[src/rtl/spk_pkg.sv]
// spk_pkg: widths, limits and FSM encoding shared by the speaker tone generator and decoder.
package spk_pkg;

  localparam int unsigned TW         = 11;
  localparam int unsigned CW         = TW + 1;
  localparam int unsigned TN_MAX     = (1 << TW) - 1;
  localparam int unsigned PERIOD_MAX = 1 << TW;

  typedef enum logic {
    IDLE = 1'b0,
    MEAS = 1'b1
  } spk_state_e;

  // Tone word from a measured period: TN = 2^TW - period (period 2^TW maps to 0)
  function automatic logic [TW-1:0] tn_from_period(input logic [CW-1:0] period);
    logic [CW-1:0] diff;
    diff = CW'(PERIOD_MAX) - period;
    return TW'(diff);
  endfunction

endpackage

[src/rtl/spk_tone_decoder_period_cnt.sv]
// spk_period_cnt: cycles since the last event, plus the no-event timeout flag.
module spk_period_cnt
  import spk_pkg::*;
(
  input  logic          i_clk,
  input  logic          i_rst_n,
  input  logic          i_event,
  input  logic          i_meas,
  output logic [CW-1:0] o_cnt,
  output logic          o_timeout_c
);

  logic [CW-1:0] r_cnt;
  logic          w_at_max;

  assign w_at_max    = (r_cnt == CW'(PERIOD_MAX));
  assign o_timeout_c = i_meas && !i_event && w_at_max;
  assign o_cnt       = r_cnt;

  // Event restarts the count at 1; idle or timeout parks it at 0; otherwise count up
  always_ff @(posedge i_clk) begin
    if (!i_rst_n) begin
      r_cnt <= '0;
    end else if (i_event) begin
      r_cnt <= CW'(1);
    end else if (!i_meas || w_at_max) begin
      r_cnt <= '0;
    end else begin
      r_cnt <= r_cnt + CW'(1);
    end
  end

endmodule

[src/rtl/spk_tone_decoder.sv]
// spk_tone_decoder: measures the SPKS pulse period and recovers the tone word.
// Optional macro SPK_TONE_HOLD_EN: accept a measurement only when it repeats the previous period.
module spk_tone_decoder
  import spk_pkg::*;
(
  input  logic          i_clk,
  input  logic          i_rst_n,
  input  logic          i_spks_in,
  output logic [TW-1:0] o_tn_out,
  output logic          o_tn_vld,
  output logic          o_tn_stb,
  output logic          o_silent
);

  spk_state_e    r_state, w_state_nxt;
  logic [TW-1:0] r_tn, w_tn_nxt;
  logic          r_vld, w_vld_nxt;
  logic          r_stb, w_stb_nxt;
  logic          r_silent, w_silent_nxt;

  logic [CW-1:0] w_cnt;
  logic          w_timeout;
  logic          w_meas;
  logic          w_accept;
  logic [TW-1:0] w_tn_calc;

  assign w_meas    = (r_state == MEAS);
  assign w_tn_calc = tn_from_period(w_cnt);

  spk_period_cnt u_period_cnt (
    .i_clk       (i_clk),
    .i_rst_n     (i_rst_n),
    .i_event     (i_spks_in),
    .i_meas      (w_meas),
    .o_cnt       (w_cnt),
    .o_timeout_c (w_timeout)
  );

`ifdef SPK_TONE_HOLD_EN
  logic [TW-1:0] r_prev_per;
  logic          r_prev_vld;

  // Period 2^TW truncates to 0, so a separate valid bit keeps an empty history distinct
  assign w_accept = r_prev_vld && (r_prev_per == TW'(w_cnt));

  // Remember the last measured period; forget it on timeout
  always_ff @(posedge i_clk) begin
    if (!i_rst_n) begin
      r_prev_per <= '0;
      r_prev_vld <= 1'b0;
    end else if (w_timeout) begin
      r_prev_per <= '0;
      r_prev_vld <= 1'b0;
    end else if (w_meas && i_spks_in) begin
      r_prev_per <= TW'(w_cnt);
      r_prev_vld <= 1'b1;
    end
  end
`else
  assign w_accept = 1'b1;
`endif

  // State and output registers
  always_ff @(posedge i_clk) begin
    if (!i_rst_n) begin
      r_state  <= IDLE;
      r_tn     <= '0;
      r_vld    <= 1'b0;
      r_stb    <= 1'b0;
      r_silent <= 1'b1;
    end else begin
      r_state  <= w_state_nxt;
      r_tn     <= w_tn_nxt;
      r_vld    <= w_vld_nxt;
      r_stb    <= w_stb_nxt;
      r_silent <= w_silent_nxt;
    end
  end

  // Next state and next outputs; an event in MEAS always wins over timeout
  always_comb begin
    w_state_nxt  = r_state;
    w_tn_nxt     = r_tn;
    w_vld_nxt    = r_vld;
    w_stb_nxt    = 1'b0;
    w_silent_nxt = r_silent;
    case (r_state)
      IDLE: begin
        if (i_spks_in) begin
          w_state_nxt = MEAS;
        end
      end
      MEAS: begin
        if (i_spks_in) begin
          if (w_accept) begin
            w_tn_nxt     = w_tn_calc;
            w_vld_nxt    = 1'b1;
            w_silent_nxt = 1'b0;
            w_stb_nxt    = 1'b1;
          end
        end else if (w_timeout) begin
          w_state_nxt  = IDLE;
          w_vld_nxt    = 1'b0;
          w_silent_nxt = 1'b1;
        end
      end
      default: w_state_nxt = IDLE;
    endcase
  end

  assign o_tn_out = r_tn;
  assign o_tn_vld = r_vld;
  assign o_tn_stb = r_stb;
  assign o_silent = r_silent;

endmodule

[config.mk]
export PLATFORM = ihp-sg13g2
export DESIGN_NAME = spk_tone_decoder
export DESIGN_NICKNAME = d
export VERILOG_FILES = /design/src/rtl/spk_pkg.sv /design/src/rtl/spk_tone_decoder_period_cnt.sv /design/src/rtl/spk_tone_decoder.sv
export SDC_FILE = /design/constraint.sdc
export NUM_CORES = 1
export LEC_CHECK = 0
export BUFFER_PORTS_ARGS = -buffer_cell sg13g2_buf_2
export CORE_MARGIN = 20
export CORE_UTILIZATION = 37
export CTS_CLUSTER_SIZE = 4
export DETAILED_ROUTE_END_ITERATION = 12
export REMOVE_ABC_BUFFERS = 1
export SYNTH_ARGS = -nofsm -noshare
export SYNTH_HDL_FRONTEND = slang
export SYNTH_SLANG_ARGS = --single-unit
export TNS_END_PERCENT = 100
[constraint.sdc]
create_clock -name i_clk -period 2.9 [get_ports i_clk]
set_input_delay 0.58 -clock i_clk [delete_from_list [all_inputs] [get_ports i_clk]]
set_output_delay 0.58 -clock i_clk [all_outputs]
set_load 0.005 [all_outputs]
==> run metrics, run 1 <==
hold endpoint o_tn_out[4]; worst hold path startpoint o_tn_out[4]; ANT nets after route 0; GRT overflow 0; crit path max fanout 8; Critical Path AT between 1 and 1.5 ns; 1st-iter DRT viols 43; Final Setup Violations 0; Worst Max-Slew Pin Slew about 0.3 ns; final period utilization 0.485; Via density 5.46; final setup skew 0.00460 ns; largest net degree at the start of global routing 9; Buffers on Ports 16; DP Area ~2800 um^2; # diodes 0; fin crit period between 1 and 1.5 ns; Post-Syn Instances roughly 140; GRT busiest layer Metal2; initial core utilization 0.386; GR Util All Layers 0.0378; total negative slack 0 ns; number of remaining DRC errors 0; crit end category flop; Synth Register Bits 27; hpwl dp 3130 um; post-synthesis simple-gate area fraction 0.267; Required @ worst endpoint just under 3 ns; Synth Cell Area about 2500 um^2; drt wl/cell roughly 21 um; H-tree Lvls 2; Layout area overhead 14.1%; xor/xnor share of the synthesized area 0.0809; Die Width ~120 um; synth unique cells 25; Metal2 Wirelength around 2300 um; initial antenna violation count 0; FF+latch area roughly 1300 um^2; compound-cell area share of the yosys netlist 0.0469; Syn Area/Cell approximately 18 um^2; post-CTS resize count 0; Pwr per Cell Area 244 nW/um^2; multiplexer share of the synthesized area 0.0144; Metal2 Usage GRT 0.102; Std-Cell Rows 21; status completed; drt pass-1 iters 4; clock transition at the registers of the reported paths 0.05 ns; final slew viol count 0; RSZ-0062 raised after global routing no; Crit Path Category reg2reg; fillcell total approximately 420; Die Ht around 120 um; nets about 200; root buffer cell buf_4; CTS tree built; design area between 2000 and 3000 um^2; worst flop-to-flop path startpoint u_period_cnt.o_cnt[2]; synth top area cells dfrbpq_1, nand3_1, nor2_1, xnor2_1, o21ai_1; max-fanout violation count 0; maximum vdd drop approximately 1300 uV; tapcell count 0; first-pass GRT wire length between 6000 and 7000 um; sequential share of the synthesized area 0.526; Relative slew margins 0.879; Clock Sinks 27; LEAKAGE around 230 nW; Die ar. 15000 um^2; GP Congestion slightly below 0.5; most frequent cells in the layout dfrbpq_1, tiehi, nor2_1, buf_2, nand3_1; Post-CTS Setup Inserts 0; flop2flop setup slack around 1.5 ns; vias in the first global route about 1100; Util after Layout 0.440; share of cells above drive strength 1 0.126; post-synth top area share 0.526; f_max 711 MHz; CORE AREA 6520 um^2; Metal4 global-route usage 0; total of max-cap violations 0; IO Pins 17; Clock Tree Buf Depth 2; hold bufs inserted after CTS 0; Synth area leader dfrbpq_1; routed length on Metal4 between 15 and 20 um; Worst R2R Path Depth 5; CP Launch Type flop; via count 1043; area of the multi-input gates approximately 1000 um^2; Pwr Total 0.698 mW; final wirelength approximately 4000 um; Reg-to-Reg End u_period_cnt.o_cnt[5]; Synth warnings 1; DR WL Metal3 1640 um; main combinational cell family by area after synthesis simple AND/OR/NAND/NOR gates; CTS Buf Count 5; Final Hold Vio Count 0; latest clock arrival within the worst-skew pair approximately 0.2 ns; GRT Metal3 Usage 0.0553; Min-Delay Path Depth 2; Hold WC Path Type reg2reg
how the worst max path moves through the flow:
| stage | start | to | slack [ns] | cells after the start |
|---|---|---|---|---|
| 2_1_floorplan | i_spks_in | u_period_cnt.o_cnt[10] | 1.72 | 3 |
| 3_3_place_gp | i_rst_n | o_tn_out[9] | 1.49 | 7 |
| 3_5_place_dp | i_rst_n | o_tn_out[9] | 1.44 | 7 |
| 4_1_cts | u_period_cnt.o_cnt[2] | u_period_cnt.o_cnt[5] | 1.48 | 5 |
| 5_1_grt | u_period_cnt.o_cnt[2] | u_period_cnt.o_cnt[6] | 1.39 | 5 |
| 6_report | u_period_cnt.o_cnt[2] | u_period_cnt.o_cnt[5] | 1.49 | 5 |
area by class of cell:
type,instances,share of cell area
multi-input cells,100,0.359
clock buffers,5,0.0253
tie cells,27,0.0684
repair buffers,24,0.0709
inverters,7,0.0133
clock inverters,1,0.00190
flip-flops and latches,27,0.461
per-stage QoR:
stage                     instances  setup WS [ns]  hold WS, ns
after floorplan                 161           1.72        0.273
after global placement          185           1.49        0.282
after detailed placement        185           1.44        0.286
after CTS                       191           1.48        0.301
after global routing            191           1.39        0.320
final                           191           1.49        0.295
state kept, by name, summed over array words and instances, names as in the netlist:
register and count:
o_tn_out 11, r_state 1, o_silent 1, u_period_cnt.o_cnt 12, o_tn_vld 1, o_tn_stb 1
synthesized netlist by cell type:
library cell  number
buf_8              3
nor4_1             2
nor2b_1            4
nand4_1            8
nor3_1             4
or4_1              4
nand2_1            9
o21ai_1           10
buf_2              1
tiehi              1
nor2_1            16
xnor2_1            8
nor4_2             2
nand2b_1           1
nand3_1           13
inv_1              7
buf_1              3
and2_1             6
a21oi_1            3
mux2_1             2
buf_4              1
and4_1             1
dfrbpq_1          27
xor2_1             6
nor2_2             1
kinds of logic after synthesis:
family / Yosys count
xor+xnor: 14
other cells: 1
flops: 27
compound gates: 13
simple gates: 71
buf+inv: 15
mux: 2
power breakdown:
part / switching (mW) / total (mW) / internal, mW
Sequential: 0.00392 / 0.516 / 0.512
Clock: 0.0796 / 0.145 / 0.0649
Combinational: 0.0229 / 0.0378 / 0.0148
Total: 0.106 / 0.698 / 0.591
worst max-delay path, cell delays in order, from the launching register on:
cell      delay [ns]
dfrbpq_1        0.26
nor4_2          0.20
nand4_1         0.33
nand4_1         0.22
buf_1           0.21
nor2_1          0.08
layer usage:
layer | share of wire | up-vias
Metal1 | - | 583
Metal2 | 0.58 | 454
Metal3 | 0.42 | 6
Metal4 | 0.0041 | 0
Metal5 | 0 | -
No activity file was read; power rests on OpenSTA's default activity.
==> inputs of run 2 (changes only) <==
Settings changed: ABC_AREA set to 1.
Clock period 2.9 ns to 1.2 ns, I/O delays scaled along.
==> run metrics, run 2 <==
hpwl dp roughly 2700 um; final wirelength approximately 3500 um; initial antenna violation count 0; Die Ht 119 um; initial core utilization 0.388; RSZ-0062 raised after global routing yes; CP max stage cell dfrbpq_2; tapcell count 0; Clock Sinks 27; Worst Max-Slew Pin Slew about 0.17 ns; # diodes 0; Buffers on Ports 16; Relative slew margins 0.933; crit-path max cell delay around 0.2 ns; most frequent cells in the layout tiehi, dfrbpq_1, buf_2; vias in the first global route 965; Critical Path AT around 1.3 ns; ANT nets after route 0; Synth Cell Area 2310 um^2; maximum vdd drop 3760 uV; Clock Tree Buf Depth 2; sequential share of the synthesized area 0.572; GRT overflow 0; final period utilization 1.00; status completed; hold bufs inserted after CTS 0; share of cells above drive strength 1 0.224; drt wl/cell 17.9 um; f_max ~830 MHz; CORE AREA 5950 um^2; CTS tree built; Hold WC Path Type in2reg; Die Width 119 um; synth top area cells dfrbpq_1, xnor2_1, a21oi_1, o21ai_1, nor2_1; number of remaining DRC errors 0; total of max-cap violations 0; top-count cell post-synth dfrbpq_1; synth unique cells 18; CP Launch Type flop; CTS Buf Count 5; commonest non-fill, non-tap cell in the layout tiehi; fin crit period about 1.2 ns; GR Util All Layers 0.0350; crit path max fanout 3; Layout area overhead 25.1%; H-tree Lvls 2; Synth area leader dfrbpq_1; Crit Path Category reg2reg; Final Hold Vio Count 0; Synth top cells by count dfrbpq_1, a21oi_1, o21ai_1; Cell Chain, Critical Path nor2_2 -> nand3_1 -> nor3_2 -> nand3_1 -> nor3_2 -> buf_2 -> buf_1 -> xnor2_1 -> a21oi_1; Final Setup Violations 0; latest clock arrival within the worst-skew pair around 0.19 ns; Top delay family on crit path simple AND/OR/NAND/NOR gates; Synth warnings 1; total negative slack 0 ns; number of flip-flops in the largest register 12; Buf+Inv Stages, Crit Path 2; Synth Register Bits 27; final setup skew 0.00314 ns; crit end category flop; Post-Syn Instances between 100 and 150; max-fanout violation count 0; Die ar. ~14000 um^2; Required @ worst endpoint approximately 1.3 ns; IO Pins 17; Syn Area/Cell between 15 and 20 um^2; Std-Cell Rows 20; final slew viol count 0; Util after Layout 0.486; nets 200; via count 966; Pwr per Cell Area roughly 610 nW/um^2; Via density between 4 and 5; Main synth FF type dfrbpq_1; 1st-iter DRT viols 40; first-pass GRT wire length around 5600 um; drt pass-1 iters 4; GP Congestion 0.453; largest net degree at the start of global routing 9; root buffer cell buf_4; post-synth top area share 0.572; clock transition at the registers of the reported paths around 0.05 ns; LEAKAGE approximately 200 nW
run 2: cell types whose count changed after synthesis, moves of 5 or more:
| cell | change |
|---|---|
| a21oi_1 | +13 |
| xor2_1 | -5 |
| nor2_1 | -5 |
| nand2b_1 | +6 |
| nand4_1 | -6 |
| and2_1 | -6 |
| nand3_1 | -7 |
run 2: final cells by class:
type | count | area, um^2
Clock buffer | 5 | 72.6
Timing Repair Buffer | 35 | 310
Inverter | 12 | 72.6
Clock inverter | 1 | 5.44
Multi-Input combinational cell | 89 | 911
Tie cell | 27 | 196
Sequential cell | 27 | 1320
Fill cell | 369 | 3060
run 2: metrics by stage:
step	power, mW	setup WS (ns)	hold slack, ns	area [um^2]	std cells
after floorplan	1.36	-0.0835	0.291	2450	155
after global placement	1.42	0.0513	0.323	2740	187
after detailed placement	1.42	-0.0320	0.322	2740	187
after CTS	1.77	-0.0211	0.250	2850	195
after global routing	1.82	-0.0904	0.252	2890	196
final	1.75	0.000566	0.255	2890	196
run 2: what timing repair did:
item                                    CTS  global route
pin swaps                                 2             2
setup buffers                             2             1
endpoints found under the setup margin   11            16
resized for setup                         6            10
run 2: worst paths after layout:
path                                endpoint                  start  slack [ns]  depth (start not counted)
worst max-delay path            o_tn_out[10]  u_period_cnt.o_cnt[0]      0.0006                          9
worst min-delay path                o_tn_stb              i_spks_in        0.25                          3
worst max register to register  o_tn_out[10]  u_period_cnt.o_cnt[0]      0.0006                          9
worst min register to register   o_tn_out[0]  u_period_cnt.o_cnt[0]        0.33                          2
run 2: power breakdown:
part / internal (mW) / switching (mW)
registers: 1.26 / 0.0141
clock network: 0.157 / 0.180
logic: 0.0645 / 0.0788
total: 1.48 / 0.273
run 2: worst min-delay path, stage by stage:
cell     delay (ns)
buf_2          0.07
nand2_1        0.05
nor2_1         0.05
run 2: cell families after synthesis:
logic type / synth area share
compound gates: 0.118
xor+xnor: 0.0754
buf+inv: 0.0487
flops: 0.572
other cells: 0.00314
simple gates: 0.183
run 2: routing by layer:
| metal | vias to the layer above | track usage | routed length (um) |
|---|---|---|---|
| Metal1 | 555 | - | - |
| Metal2 | 405 | 0.0995 | 2190 |
| Metal3 | 6 | 0.0478 | 1290 |
| Metal4 | 0 | 0 | 40 |
| Metal5 | - | 0 | 0 |
==> inputs of run 3 (changes only) <==
Settings changed: CORE_UTILIZATION 37 to 52, CTS_BUF_LIST set to sg13g2_buf_4, PLACE_DENSITY set to 0.78.
==> run metrics, run 3 (same netlist as run 2, synthesis figures left out) <==
LEAKAGE approximately 85 nW; Hold WC Path Type in2reg; largest net degree at the start of global routing 9; CP Launch Type flop; final period utilization 0.983; Final Hold Vio Count 0; via count 977; worst hold path startpoint i_rst_n; worst flop-to-flop path startpoint u_period_cnt.o_cnt[0]; sw frac 0.155; Worst Max-Slew Pin Slew 0.169 ns; Net Sw Power roughly 0.27 mW; total of max-cap violations 0; Std-Cell Rows 16; final slew viol count 0; Pwr per Cell Area about 610 nW/um^2; number of flip-flops in the largest register 12; # diodes 0; GP Congestion 0.453; H-tree Lvls 2; total negative slack 0 ns; Die ar. 11400 um^2; GRT Metal3 Usage 0.0685; latest clock arrival within the worst-skew pair ~0.19 ns; combinational fraction of design power 0.078; hpwl dp roughly 2800 um; Relative slew margins 0.933; drt pass-1 iters 4; DP Worst Slack 0.0222 ns; Buffers on Ports 16; fin worst setup slack 0.0207 ns; vias in the first global route between 900 and 1000; Die Ht 107 um; Critical Path AT 1.26 ns; crit end category flop; GRT overflow 0; Die Width 107 um; Layout area overhead 23.0%; final setup skew 0.00229 ns; crit path max fanout 7; RSZ-0062 raised after global routing yes; Crit Path Category reg2reg; Via density 5.04; CORE AREA around 4000 um^2; drt wl/cell about 18 um; first-pass GRT wire length 5540 um; GR Util All Layers 0.0452; DP Area roughly 2700 um^2; CTS Buf Count 5; number of remaining DRC errors 0; 1st-iter DRT viols 37; final wirelength approximately 3600 um; initial core utilization 0.577; f_max approximately 850 MHz; tapcell count 0; Clock Sinks 27; Pwr Total 1.75 mW; GRT busiest layer Metal2; clock transition at the registers of the reported paths 0.05 ns; most frequent cells in the layout tiehi, dfrbpq_1, buf_2; status completed; Metal4 global-route usage 0; Min-Delay Path Depth 3; fin crit period 1.18 ns; ANT nets after route 0; maximum vdd drop approximately 4800 uV; IO Pins 17; hold bufs inserted after CTS 0; P_int around 1.5 mW; share of cells above drive strength 1 0.196; design area between 2000 and 3000 um^2; commonest non-fill, non-tap cell in the layout tiehi; Flop pwr share 0.729; root buffer cell buf_4; Clk network pwr share 0.193; Required @ worst endpoint ~1.3 ns; Clock Tree Buf Depth 2; crit path from u_period_cnt.o_cnt[0]; max-fanout violation count 0; Metal2 Usage GRT 0.118; initial antenna violation count 0; Worst R2R Path Depth 9; CTS tree built; nets slightly below 200; Final Setup Violations 0
-- run 3: path summary, 6_finish.rpt --
check                           to  slack [ns]
min reg2reg            o_tn_out[0]        0.33
max          u_period_cnt.o_cnt[2]        0.02
max reg2reg  u_period_cnt.o_cnt[2]        0.02
min                    o_tn_out[4]        0.26
-- run 3: final cells by class --
class	instances	area (um^2)
multi-input combinational	89	893
sequential	27	1330
fill	196	1160
timing repair buffer	33	279
tie	27	196
inverter	12	70.8
clock inverter	1	5.44
clock buffer	5	72.6
-- run 3: through the flow --
stage | hold WS, ns | utilization | instances
after floorplan | 0.291 | - | 155
after global placement | 0.319 | 0.678 | 187
after CTS | 0.247 | 0.698 | 193
final | 0.261 | 0.710 | 194
after global routing | 0.250 | 0.710 | 194
after detailed placement | 0.319 | 0.678 | 187
-- run 3: worst max-delay path, stage by stage, from the launching register on --
cell and delay, ns:
dfrbpq_2 0.20, nor2_2 0.07, nand3_1 0.12, nor3_2 0.10, nand3_1 0.13, nor3_2 0.10
nand3_1 0.11, nand3_1 0.08, buf_4 0.13, nor2_1 0.04
-- run 3: repair_timing --
item	CTS	global route
hold endpoints to repair	0	0
endpoints found under the setup margin	0	15
setup buffers	0	1
gates resized for setup	0	12
-- run 3: power groups by stage --
stage	registers (mW)	clock network, mW	logic, mW
after floorplan	1.29	0	0.0699
after CTS	1.27	0.347	0.131
final	1.27	0.337	0.136
after global placement	1.29	0	0.127
after global routing	1.27	0.384	0.153
after detailed placement	1.29	0	0.131
-- run 3: routing by layer --
layer   vias up  wire length [um]
Metal4        0                40
Metal5        -                 0
Metal3        8              1470
Metal2      413              2040
Metal1      556                 -
